===== config.mk =====
export PLATFORM = ihp-sg13g2
export DESIGN_NAME = mem_arbiter
export DESIGN_NICKNAME = d
export VERILOG_FILES = /design/src/rtl/mem_arbiter.sv
export SDC_FILE = /design/constraint.sdc
export NUM_CORES = 1
export LEC_CHECK = 0
export ABC_AREA = 1
export BUFFER_PORTS_ARGS = -buffer_cell sg13g2_buf_2
export CORE_UTILIZATION = 34
export CTS_CLUSTER_SIZE = 6
export DETAILED_ROUTE_END_ITERATION = 7
export GPL_ROUTABILITY_DRIVEN = 0
export GPL_TIMING_DRIVEN = 0
export PLACE_DENSITY_LB_ADDON = 0.25
export SETUP_SLACK_MARGIN = 0.05
export SLEW_MARGIN = 25
export SYNTH_ARGS = -nofsm -noshare
export SYNTH_HDL_FRONTEND = slang
export SYNTH_SLANG_ARGS = --single-unit

===== constraint.sdc =====
create_clock -name clk -period 0.9 [get_ports clk]
set_clock_uncertainty 0.15 [all_clocks]
set_input_delay 0.18 -clock clk [delete_from_list [all_inputs] [get_ports clk]]
set_output_delay 0.18 -clock clk [all_outputs]
set_load 0.1 [all_outputs]

===== src/rtl/mem_arbiter.sv =====
`default_nettype none
// ============================================================================
// Module   : mem_arbiter
// Purpose  : Shares the single four-bank main memory between the I-cache and
//            D-cache miss controllers. One owner at a time, round-robin on
//            ties, no preemption. Read returns are routed by a tag pipeline so
//            data reaches the side that issued the read even after handoff.
//            A sticky error flag records illegal accesses, starvation and
//            corrupted FSM state.
// Revision : 1.0  initial release
// ============================================================================
module mem_arbiter #(
  parameter int RD_LAT   = 2,
  parameter int MAX_HOLD = 16
) (
  input  logic        clk,
  input  logic        rst,
  // I-side requester
  input  logic        i_req,
  input  logic [15:0] i_addr,
  input  logic [15:0] i_wdata,
  input  logic        i_wr,
  input  logic        i_rd,
  // D-side requester
  input  logic        d_req,
  input  logic [15:0] d_addr,
  input  logic [15:0] d_wdata,
  input  logic        d_wr,
  input  logic        d_rd,
  // grants and handshakes back to requesters
  output logic        i_gnt,
  output logic        d_gnt,
  output logic        i_wait,
  output logic        d_wait,
  output logic        i_rvalid,
  output logic        d_rvalid,
  output logic [15:0] i_rdata,
  output logic [15:0] d_rdata,
  // memory side
  output logic [15:0] mem_addr,
  output logic [15:0] mem_wdata,
  output logic        mem_wr,
  output logic        mem_rd,
  input  logic [15:0] mem_rdata,
  input  logic        mem_stall,
  // sticky error
  output logic        err
);

  localparam int                  c_HOLD_W   = $clog2(MAX_HOLD) + 1;
  localparam logic [c_HOLD_W-1:0] c_HOLD_MAX = c_HOLD_W'(MAX_HOLD);
  localparam logic [c_HOLD_W-1:0] c_HOLD_ONE = c_HOLD_W'(1);

  typedef enum logic [1:0] {
    ST_IDLE  = 2'b00,
    ST_OWN_I = 2'b01,
    ST_OWN_D = 2'b10
  } state_t;

  // --------------------------------------------------------------------------
  // State
  // --------------------------------------------------------------------------
  state_t              r_state;
  logic                r_last;     // 0: I was the most recent owner, 1: D
  logic                r_i_gnt;
  logic                r_d_gnt;
  logic [c_HOLD_W-1:0] r_hold;
  logic                r_err;
  logic [RD_LAT-1:0]   r_tag_v;    // return slot carries an accepted read
  logic [RD_LAT-1:0]   r_tag_d;    // return slot belongs to D (else I)

  // --------------------------------------------------------------------------
  // Combinational
  // --------------------------------------------------------------------------
  state_t      w_arb;        // winner when the grant is up for grabs
  state_t      w_state_nxt;
  logic        w_bad_state;
  logic        w_own_i;
  logic        w_own_d;
  logic [15:0] w_sel_addr;
  logic [15:0] w_sel_wdata;
  logic        w_sel_wr;
  logic        w_sel_rd;
  logic        w_illegal;
  logic        w_push_v;
  logic        w_other_req;
  logic        w_hold_run;
  logic        w_hold_err;

  assign w_own_i = (r_state == ST_OWN_I);
  assign w_own_d = (r_state == ST_OWN_D);

  // Arbitration among current requests; ties go to the side that did not own last.
  always_comb begin
    w_arb = ST_IDLE;
    case ({i_req, d_req})
      2'b10:   w_arb = ST_OWN_I;
      2'b01:   w_arb = ST_OWN_D;
      2'b11:   w_arb = r_last ? ST_OWN_I : ST_OWN_D;
      default: w_arb = ST_IDLE;
    endcase
  end

  // Next state: an owner keeps the grant for as long as it requests.
  always_comb begin
    w_state_nxt = ST_IDLE;
    w_bad_state = 1'b0;
    case (r_state)
      ST_IDLE:  w_state_nxt = w_arb;
      ST_OWN_I: w_state_nxt = i_req ? ST_OWN_I : w_arb;
      ST_OWN_D: w_state_nxt = d_req ? ST_OWN_D : w_arb;
      default: begin
        w_state_nxt = ST_IDLE;
        w_bad_state = 1'b1;
      end
    endcase
  end

  // Owner mux onto memory; simultaneous wr+rd from the owner kills both strobes.
  always_comb begin
    w_sel_addr  = 16'h0000;
    w_sel_wdata = 16'h0000;
    w_sel_wr    = 1'b0;
    w_sel_rd    = 1'b0;
    case (r_state)
      ST_OWN_I: begin
        w_sel_addr  = i_addr;
        w_sel_wdata = i_wdata;
        w_sel_wr    = i_wr;
        w_sel_rd    = i_rd;
      end
      ST_OWN_D: begin
        w_sel_addr  = d_addr;
        w_sel_wdata = d_wdata;
        w_sel_wr    = d_wr;
        w_sel_rd    = d_rd;
      end
      default: ;
    endcase
    w_illegal = w_sel_wr & w_sel_rd;
  end

  assign mem_addr  = w_sel_addr;
  assign mem_wdata = w_sel_wdata;
  assign mem_wr    = w_sel_wr & ~w_illegal;
  assign mem_rd    = w_sel_rd & ~w_illegal;

  // A read is only tagged once memory has actually taken it.
  assign w_push_v = mem_rd & ~mem_stall;

  // Starvation watch: the non-owner is asking and the owner is staying put.
  assign w_other_req = (w_own_i & d_req) | (w_own_d & i_req);
  assign w_hold_run  = w_other_req & (w_state_nxt == r_state);
  assign w_hold_err  = (r_hold == c_HOLD_MAX);

  // --------------------------------------------------------------------------
  // Ownership FSM with registered grants and round-robin history.
  // --------------------------------------------------------------------------
  always_ff @(posedge clk) begin
    if (rst) begin
      r_state <= ST_IDLE;
      r_last  <= 1'b0;
      r_i_gnt <= 1'b0;
      r_d_gnt <= 1'b0;
    end else begin
      r_state <= w_state_nxt;
      r_i_gnt <= (w_state_nxt == ST_OWN_I);
      r_d_gnt <= (w_state_nxt == ST_OWN_D);
      if (w_state_nxt == ST_OWN_I) begin
        r_last <= 1'b0;
      end else if (w_state_nxt == ST_OWN_D) begin
        r_last <= 1'b1;
      end
    end
  end

  // Hold counter: saturates at MAX_HOLD, clears on handoff or when nobody waits.
  always_ff @(posedge clk) begin
    if (rst) begin
      r_hold <= '0;
    end else if (w_hold_run) begin
      if (r_hold != c_HOLD_MAX) begin
        r_hold <= r_hold + c_HOLD_ONE;
      end
    end else begin
      r_hold <= '0;
    end
  end

  // Return-tag shift register; its tail says who owns this cycle's mem_rdata.
  always_ff @(posedge clk) begin
    if (rst) begin
      r_tag_v <= '0;
      r_tag_d <= '0;
    end else begin
      for (int k = RD_LAT - 1; k > 0; k--) begin
        r_tag_v[k] <= r_tag_v[k-1];
        r_tag_d[k] <= r_tag_d[k-1];
      end
      r_tag_v[0] <= w_push_v;
      r_tag_d[0] <= w_own_d;
    end
  end

  // Sticky error collector.
  always_ff @(posedge clk) begin
    if (rst) begin
      r_err <= 1'b0;
    end else begin
      r_err <= r_err | w_illegal | w_hold_err | w_bad_state;
    end
  end

  // --------------------------------------------------------------------------
  // Outputs
  // --------------------------------------------------------------------------
  assign i_gnt    = r_i_gnt;
  assign d_gnt    = r_d_gnt;
  assign i_wait   = i_req & (~r_i_gnt | mem_stall);
  assign d_wait   = d_req & (~r_d_gnt | mem_stall);
  assign i_rvalid = r_tag_v[RD_LAT-1] & ~r_tag_d[RD_LAT-1];
  assign d_rvalid = r_tag_v[RD_LAT-1] &  r_tag_d[RD_LAT-1];
  assign i_rdata  = i_rvalid ? mem_rdata : 16'h0000;
  assign d_rdata  = d_rvalid ? mem_rdata : 16'h0000;
  assign err      = r_err;

endmodule
`default_nettype wire


==> impl_metrics.ini, run 1 <==
[status]
status = did not finish
stop_stage = global routing
error = [ERROR DPL-0038] Utilization greater than 100%, impossible to legalize

[timing]
endpoint_type = top-level output
crit_endpoint = mem_wdata[10]

[cts]
cts_made_buffers = 3
cts_buffer_depth = 2
clock_sinks = 13
clock-root-buffer = buf_4
h-tree-depth = 1

[logic_synthesis]
avgSynthCellArea_um2 = 9.92
yosysWarnings = 1
yosysUniqueCellTypes = 23
synthXorXnorAreaFrac_pct = 1.24
netlist_area_um2 = 2340
synthSimpleGateAreaFrac_pct = 36.4
synthCells = 236
ys_ff_latch = 13
ys.flop_type = dfrbpq_1
yosysSeqAreaShare_pct = 27.2
synth_comb_area_leader = simple AND/OR/NAND/NOR gates
synth-compound-area-share_pct = 16.7
synthMuxAreaShare_pct = 0

[floorplanning]
die-height_um = 118
chipWidth_um = 118
rows = 21
start_util_pct = 35.7
io_pins = 162

[placed_design]
hpwlAfterDp_mm = 7.93
portBuffers = 161
placed_area_um2 = 4240

[grt]
grt_max_degree = 9
## Yosys cell counts (all sizes together), types with 2 or more instances
cell    instances  share of area (%)
o21ai          33                 13
buf             9                3.5
nor3            7                3.0
inv            62                 15
nand2b          2               0.78
dfrbpq         13                 27
nor2           39                 13
a21oi           7                2.9
nor2b           5                1.9
nand2          44                 14
xnor2           2                1.2
nand3           8                3.1
## metrics by stage
step | instances | utilization [%] | setup TNS (ps) | setup WS [ps]
2_1_floorplan | 248 | - | -45040 | -909
3_3_place_gp | 409 | 63.8 | -19800 | -449
3_5_place_dp | 417 | 64.7 | -26160 | -548
4_1_cts | 453 | 92.7 | -28050 | -507
## cell families after synthesis
kind of cell / after synthesis
AO/OA/AOI/OAI: 42
XOR/XNOR: 2
buffers and inverters: 71
flip-flops: 13
other: 1
AND/OR/NAND/NOR: 107
## timing repair
| action | in CTS |
|---|---|
| pin swaps | 18 |
| setup buffers | 44 |
| hold buffers | 1 |
| resized for setup | 206 |
| hold endpoints to repair | 1 |
| gates cloned | 0 |
| endpoints found under the setup margin | 82 |
==> run 2: changes to the inputs <==
--- a/config.mk
+++ b/config.mk
@@ -7,13 +7,12 @@
 export LEC_CHECK = 0
 export ABC_AREA = 1
 export BUFFER_PORTS_ARGS = -buffer_cell sg13g2_buf_2
-export CORE_UTILIZATION = 34
-export CTS_CLUSTER_SIZE = 6
+export CORE_AREA = 18 18 109 112
 export DETAILED_ROUTE_END_ITERATION = 7
+export DIE_AREA = 0 0 127 130
 export GPL_ROUTABILITY_DRIVEN = 0
 export GPL_TIMING_DRIVEN = 0
-export PLACE_DENSITY_LB_ADDON = 0.25
-export SETUP_SLACK_MARGIN = 0.05
+export PLACE_DENSITY_LB_ADDON = 0.15
 export SLEW_MARGIN = 25
 export SYNTH_ARGS = -nofsm -noshare
 export SYNTH_HDL_FRONTEND = slang
==> constraint.sdc (replaced) <==
create_clock -name clk -period 1.2 [get_ports clk]
set_clock_uncertainty 0.15 [all_clocks]
set_input_delay 0.24 -clock clk [delete_from_list [all_inputs] [get_ports clk]]
set_output_delay 0.24 -clock clk [all_outputs]
set_load 0.1 [all_outputs]
==> impl_metrics.ini, run 2 <==
[status]
status = complete, but fails checks
violations = negative setup slack

[setup_path]
crit_chain = buf_2 > nor2_2 > inv_4 > buf_8 > buf_16 > o21ai_1 > buf_8
path_max_fanout = 8
crit_start = r_state[1]
path_buf_inv = 5
cpPeakStageDelay_ps = 200
critPathCaptureType = output port
reg2reg_to = r_tag_v[0]
r2r_cells = 11
critical_path_depth = 7
crit_top_cell = buf_8
cp.arrival_ps = 1090
crit_family = buffers and inverters
slowest_stage = dfrbpq_2
crit_required_ps = 810
r2r_slack_ps = -200
cp-start-kind = flop
crit_end = mem_wdata[13]
r2r-start = r_state[1]
path_class = flop to output port

[drt]
wirelength_mm = 11.6
drt-wirelength-per-cell_um = 25.2
metal4_wirelength_um = 559
route.metal3.wl_mm = 4.55
wl_metal2_mm = 6.44
antenna_left = 0
drt_first_pass_iters = 4
drc_errors = 0
viasPerCell = 4.82
drt_iter0_markers = 171
num_vias = 2207

[timing]
fin_crit_ps = 1480
setup_ws_ps = -281
slew_viol_final = 0
relSlewSlack_pct = 91.4
final-hold-violation-count = 0
clock.fmax_mhz = 675
rsz0062_at_grt = true
fin_crit_sh_pct = 123
worst_pin_slew_ps = 216
drv_fanout = 0
setup_viol = 60

[logic_synthesis]
synth_most_common_cell = inv_1
synthCells = 236
yosysSeqAreaShare_pct = 27.2
synthTopCellsByCount = inv_1, nand2_1, nor2_1
ys_ff_latch = 13
yosysWarnings = 1
ys.flop_type = dfrbpq_1
netlist_area_um2 = 2340
avgSynthCellArea_um2 = 9.92
synth.area.top_cells = dfrbpq_1, inv_1, nand2_1, o21ai_1, nor2_1
synth_top_cell_area_share_pct = 27.2
yosysUniqueCellTypes = 23
yosys.area.top_type = dfrbpq_1

[floorplanning]
io_pins = 162
core-area_um2 = 8230
start_util_pct = 28.4
dieArea_um2 = 16500
taps = 0
die-height_um = 130
rows = 24
chipWidth_um = 127

[final_layout]
finish.net_count = 548
nFillCells = 365
area.growth.synth_to_final_pct = 151
final_cell_mix = buf_2, buf_8, inv_1
antenna_cells = 0
fin_util_pct = 71.3
top_register = r_hold
drive_above_1_share_pct = 55.5
largest_reg_flops = 5
layout.cells.most_common = buf_2

[power]
ir_worst_vdd_mv = 8.98
p_total_mw = 1.73
power_density_nw_per_um2 = 295
leakage_nw = 234

[cts]
cts_buffer_depth = 2
clock_sinks = 13
cts_hold_buf = 0
cts_tree = built
clock-root-buffer = buf_4
insertion_delay_ps = 180
cts_made_buffers = 3
h-tree-depth = 1
clkSlewWorstSetupHoldPaths_ps = 50

[placed_design]
hpwlAfterDp_mm = 8.14
portBuffers = 161

[grt]
antenna_found_initial = 0
grt_pass1_vias = 2032
grt_max_degree = 9
grt_overflow = 0
grt_pass1_wl_mm = 15.7
grt_use_total_pct = 8.75

[job]
drv_cap = 0

[hold_path]
hp-class = input pin to flop
worstHoldStart = mem_stall
run 2: cell counts after synthesis:
No cell type changed its count.
run 2: layer usage:
layer	track usage [%]	share of wire, %
Metal2	23.9	56
Metal5	0	0
Metal3	12.2	39
Metal4	0.251	4.8
run 2: layout make-up:
cell class,count,area (um^2),share of cell area (%)
repair buffers,207,3130,53.3
multi-input cells,151,1450,24.6
flip-flops and latches,13,644,11.0
inverters,62,361,6.15
plain buffers,8,145,2.47
tie cells,13,94.3,1.61
clock buffers,3,43.5,0.742
clock inverters,1,5.44,0.0927
run 2: repair_timing:
item,in CTS,in global routing
resized for setup,182,16
setup buffers,30,11
pin swaps,18,15
setup endpoints to repair,67,77
run 2: where the power goes:
group,total (mW),switching [mW],internal [mW]
Clock,0.186,0.0916,0.0947
Sequential,0.610,0.00637,0.604
Combinational,0.935,0.561,0.374
run 2: cells by family (layout without fill, tap and decap cells):
| kind of cell | after synthesis | in the layout | share of synthesized area, % |
|---|---|---|---|
| buf+inv | 71 | 281 | 18.1 |
| simple gates | 107 | 107 | 36.4 |
| flops | 13 | 13 | 27.2 |
| xor+xnor | 2 | 2 | 1.24 |
| compound gates | 42 | 42 | 16.7 |
| other cells | 1 | 13 | 0.310 |
run 2: metrics by stage:
step	setup slack (ps)	std cells	hold WS [ps]	instance area (um^2)	setup TNS, ps
2_1_floorplan	-669	248	93.2	2650	-27630
3_3_place_gp	-225	409	100	4110	-5900
5_1_grt	-361	458	32.5	5870	-13430
6_report	-281	458	38.5	5870	-9480
3_5_place_dp	-299	417	102	4170	-10600
4_1_cts	-279	450	31.7	5720	-9660
run 2: worst register-to-register path, delay by kind of cell (launching register included):
family	cells	stage delay (ps)
flops	1	200
compound gates	1	190
buf+inv	7	520
simple gates	3	230
run 2: how the worst min path moves through the flow:
stage	endpoint	slack, ps	depth (start not counted)
5_1_grt	r_tag_v[0]	30	2
6_report	r_tag_v[0]	40	2
3_3_place_gp	r_tag_v[1]	100	1
3_5_place_dp	r_tag_v[1]	100	1
4_1_cts	r_tag_v[0]	30	2
2_1_floorplan	r_tag_d[1]	90	1
Power figures use the tool's default switching activity.
==> run 3: changes to the inputs <==
--- a/config.mk
+++ b/config.mk
@@ -6,7 +6,7 @@
 export NUM_CORES = 1
 export LEC_CHECK = 0
 export ABC_AREA = 1
-export BUFFER_PORTS_ARGS = -buffer_cell sg13g2_buf_2
+export BUFFER_PORTS_ARGS = -buffer_cell sg13g2_buf_4
 export CORE_AREA = 18 18 109 112
 export DETAILED_ROUTE_END_ITERATION = 7
 export DIE_AREA = 0 0 127 130
==> impl_metrics.ini, run 3 (synthesis gave the netlist of run 2 again) <==
[status]
status = complete, but fails checks
violations = negative setup slack

[power]
ir_worst_vdd_mv = 8.39
power_density_nw_per_um2 = 276
p_total_mw = 1.83
p_sw_share_pct = 36.8
p_switching_uw = 672
internal_power_mw = 1.16
combPwrFrac_pct = 56.5
leakage_nw = 209
pwr-share-seq_pct = 33.4
clock_power_share_pct = 10.1

[cts]
clkSlewWorstSetupHoldPaths_ps = 50
cts_tree = built
clock_sinks = 13
h-tree-depth = 1
cts_made_buffers = 3
cts_buffer_depth = 2
insertion_delay_ps = 170
clock-root-buffer = buf_4

[drt]
drt_iter0_markers = 105
viasPerCell = 4.68
route.metal3.wl_mm = 4.76
maxUsedRoutingLayer = Metal4
wl_metal2_mm = 6.89
antenna_left = 0
drt-wirelength-per-cell_um = 26.1
metal4_wirelength_um = 423
wirelength_mm = 12.1
num_vias = 2169
drt_first_pass_iters = 4
drc_errors = 0

[timing]
clock.fmax_mhz = 662
final-hold-violation-count = 0
worst_pin_slew_ps = 177
holdWs_ps = 49.0
slew_viol_final = 0
fin_crit_sh_pct = 126
drv_fanout = 0
fin_crit_ps = 1510
setup_ws_ps = -309
relSlewSlack_pct = 92.9
setup_viol = 62
tns_ps = -10180
rsz0062_at_grt = true

[job]
drv_cap = 0

[setup_path]
path_max_fanout = 5
cp.arrival_ps = 1120
critPathCaptureType = output port
path_class = flop to output port
crit_required_ps = 810
cp-start-kind = flop

[grt]
antenna_found_initial = 0
grt_pass1_vias = 2245
grt_use_total_pct = 9.48
grt_max_degree = 9
grt_pass1_wl_mm = 17.2
grt_overflow = 0

[final_layout]
layout.cells.most_common = buf_4
antenna_cells = 0
top_register = r_hold
fin_util_pct = 80.4
largest_reg_flops = 5
finish.net_count = 553
area.growth.synth_to_final_pct = 183
drive_above_1_share_pct = 59.6
nFillCells = 308
final_cell_mix = buf_4, buf_8, inv_1

[placed_design]
portBuffers = 161
hpwlAfterDp_mm = 9.02

[hold_path]
hp-class = input pin to flop

[floorplanning]
dieArea_um2 = 16500
start_util_pct = 28.4
taps = 0
rows = 24
chipWidth_um = 127
io_pins = 162
core-area_um2 = 8230
die-height_um = 130
## run 3: cell count changes in the layout (fill, tap and decap cells not counted), moves of 2 or more
cell / previous run / this run
buf_16: 6 / 8
nand2_2: 14 / 26
buf_2: 100 / 12
buf_8: 79 / 84
buf_1: 28 / 23
buf_4: 5 / 96
nand2_1: 30 / 18
## run 3: cell type report
cell class / count / area (um^2) / share of cell area (%)
Timing Repair Buffer: 213 / 3850 / 58.2
Multi-Input combinational cell: 151 / 1500 / 22.6
Sequential cell: 13 / 642 / 9.71
Inverter: 62 / 365 / 5.51
Buffer: 7 / 122 / 1.84
Tie cell: 13 / 94.3 / 1.43
Clock buffer: 3 / 43.5 / 0.658
Clock inverter: 1 / 5.44 / 0.0823
## run 3: worst max-delay path, stage by stage, from the launching register on
cell and delay (ps):
dfrbpq_2 200, buf_2 80, nor2_2 90, inv_4 60
o21ai_1 110, buf_2 110, buf_2 70, nand2_2 70
inv_4 50, buf_16 80
## run 3: timing repair
item / 4_1_cts / 5_1_grt
pin swaps: 16 / 21
resized for setup: 138 / 30
setup buffers: 41 / 15
setup endpoints to repair: 61 / 76
gates cloned: 0 / 0
hold buffers: 0 / 0
## run 3: worst paths after layout
kind | from | end | slack, ps | cells after the start
worst max-delay path | r_state[1] | mem_rd | -310 | 9
worst min-delay path | mem_stall | r_tag_v[0] | 50 | 2
worst max register to register | r_state[1] | err | -280 | 13
worst min register to register | r_tag_d[0] | r_tag_d[1] | 120 | 1
## run 3: layer usage
metal | GRT usage [%] | vias to the layer above
Metal1 | - | 1165
Metal2 | 25.4 | 955
Metal3 | 13.8 | 49
Metal4 | 0 | 0
Metal5 | 0 | -
## run 3: metrics by stage
| stage | setup slack, ps | area [um^2] | instances |
|---|---|---|---|
| finish | -309 | 6620 | 463 |
| global route | -376 | 6620 | 463 |
| CTS | -276 | 6440 | 462 |
| detailed placement | -281 | 5040 | 417 |
| global placement | -169 | 4980 | 409 |
| floorplan | -669 | 2650 | 248 |
## run 3: power by group through the flow
stage / logic, mW / clock network [mW] / registers, mW
global placement: 0.793 / 0 / 0.618
floorplan: 0.470 / 0 / 0.637
global route: 1.08 / 0.206 / 0.610
CTS: 1.00 / 0.192 / 0.608
finish: 1.03 / 0.186 / 0.611
detailed placement: 0.806 / 0 / 0.619
==> run 4: changes to the inputs <==
--- a/config.mk
+++ b/config.mk
@@ -8,11 +8,12 @@
 export ABC_AREA = 1
 export BUFFER_PORTS_ARGS = -buffer_cell sg13g2_buf_4
 export CORE_AREA = 18 18 109 112
+export CTS_CLUSTER_DIAMETER = 50
 export DETAILED_ROUTE_END_ITERATION = 7
 export DIE_AREA = 0 0 127 130
 export GPL_ROUTABILITY_DRIVEN = 0
 export GPL_TIMING_DRIVEN = 0
-export PLACE_DENSITY_LB_ADDON = 0.15
+export PLACE_DENSITY = 0.73
 export SLEW_MARGIN = 25
 export SYNTH_ARGS = -nofsm -noshare
 export SYNTH_HDL_FRONTEND = slang
==> impl_metrics.ini, run 4 (synthesis gave the netlist of run 2 again) <==
[cts]
insertion_delay_ps = 170
h-tree-depth = 1
clock_sinks = 13
cts_made_buffers = 3
clock-root-buffer = buf_4
cts_tree = built
cts_hold_buf = 0
clkSlewWorstSetupHoldPaths_ps = 50
cts_buffer_depth = 2

[floorplanning]
dieArea_um2 = 16500
taps = 0
core-area_um2 = 8230
start_util_pct = 28.4
chipWidth_um = 127
die-height_um = 130
io_pins = 162
rows = 24

[drt]
antenna_left = 0
drt_first_pass_iters = 4
wirelength_mm = 12.1
drt-wirelength-per-cell_um = 26.4
wl_metal2_mm = 7.02
num_vias = 2192
metal4_wirelength_um = 295
drc_errors = 0
viasPerCell = 4.80
route.metal3.wl_mm = 4.75
drt_iter0_markers = 103

[timing]
setup_viol = 70
clock.fmax_mhz = 692
setup_ws_ps = -246
fin_crit_ps = 1450
drv_fanout = 0
holdWs_ps = 45.7
rsz0062_at_grt = true
relSlewSlack_pct = 92.1
final-hold-violation-count = 0
worst_pin_slew_ps = 199
fin_crit_sh_pct = 120
slew_viol_final = 0

[setup_path]
crit_required_ps = 810
cp.arrival_ps = 1060
r2r-start = r_state[1]
r2r_cells = 12
reg2reg_to = err
r2r_slack_ps = -190
cp-start-kind = flop
critPathCaptureType = output port
path_max_fanout = 8
path_class = flop to output port

[hold_path]
holdPathStages = 2
worstHoldStart = mem_stall
hp-class = input pin to flop
hold_path_end = r_tag_v[0]

[final_layout]
largest_reg_flops = 5
layout.cells.most_common = buf_4
top_register = r_hold
area.growth.synth_to_final_pct = 176
drive_above_1_share_pct = 56.0
nFillCells = 328
multi_input_area_um2 = 1460
antenna_cells = 0
fin_cells = 457
final_cell_mix = buf_4, buf_8, inv_1
fin_util_pct = 78.4
regArea_um2 = 642
finish.net_count = 547

[power]
combPwrFrac_pct = 56.2
internal_power_mw = 1.15
clock_power_share_pct = 10.1
p_switching_uw = 660
ir_worst_vdd_mv = 3.91
pwr-share-seq_pct = 33.8
leakage_nw = 211
power_density_nw_per_um2 = 280
p_sw_share_pct = 36.6

[status]
status = complete, but fails checks
violations = negative setup slack

[grt]
grt_max_degree = 9
grt_pass1_wl_mm = 16.9
grt_pass1_vias = 2151
grt_overflow = 0
antenna_found_initial = 0
grt_use_total_pct = 9.37

[placed_design]
placed_cells = 417
hpwlAfterDp_mm = 9.02
portBuffers = 161

[job]
drv_cap = 0
[run 4: cell types whose count changed in the layout (fill, tap and decap cells not counted), moves of 2 or more]
cell     change
nor3_2       +3
nand2_2     -19
nand2_1     +19
nor3_1       -3
buf_8        -3
buf_2        -2
[run 4: cell type report]
| cell class | instances | area share (%) |
|---|---|---|
| buffer | 8 | 2.25 |
| sequential | 13 | 9.96 |
| clock inverter | 1 | 0.0844 |
| timing repair buffer | 206 | 57.2 |
| inverter | 62 | 5.79 |
| multi-input combinational | 151 | 22.6 |
| clock buffer | 3 | 0.675 |
| tie | 13 | 1.46 |
[run 4: worst max-delay path by stage]
stage	start	endpoint	slack, ps	cells past startpoint
2_1_floorplan	r_state[0]	mem_addr[0]	-670	6
6_report	r_state[0]	mem_wdata[4]	-250	7
3_5_place_dp	r_state[1]	mem_wdata[5]	-270	7
4_1_cts	r_state[0]	mem_wdata[5]	-270	8
3_3_place_gp	r_state[1]	mem_wdata[0]	-180	6
5_1_grt	r_state[0]	mem_wdata[7]	-310	7
[run 4: critical path, stage by stage, from the launching register on]
cell      delay (ps)
dfrbpq_2         230
inv_4             30
nor2_2            90
inv_4             70
buf_8             90
buf_16            70
o21ai_1          140
buf_8            150
[run 4: power by group through the flow]
stage          Sequential, mW  Combinational (mW)  Clock (mW)
2_1_floorplan           0.637               0.470           0
5_1_grt                 0.611                1.05       0.194
3_5_place_dp            0.619               0.807           0
6_report                0.610                1.01       0.181
4_1_cts                 0.609               0.983       0.185
3_3_place_gp            0.618               0.794           0
[run 4: timing repair]
item	in CTS	in global routing
gates resized for setup	113	24
pin swaps	19	26
setup buffers	35	12
hold endpoints to repair	0	0
endpoints found under the setup margin	67	78
[run 4: metrics by stage]
stage / TNS (ps) / power (mW) / instance area [um^2] / setup slack (ps)
finish: -9390 / 1.81 / 6450 / -246
floorplan: -27630 / 1.11 / 2650 / -669
CTS: -10640 / 1.78 / 6290 / -271
detailed placement: -9230 / 1.43 / 5040 / -274
global placement: -5080 / 1.41 / 4980 / -185
global route: -13680 / 1.86 / 6450 / -313
[run 4: per-layer routing]
layer	vias up	global-route usage [%]	share of wire, %
Metal1	1143	-	-
Metal2	996	26.0	58
Metal3	53	12.9	39
Metal4	0	0	2.4
Metal5	-	0	0
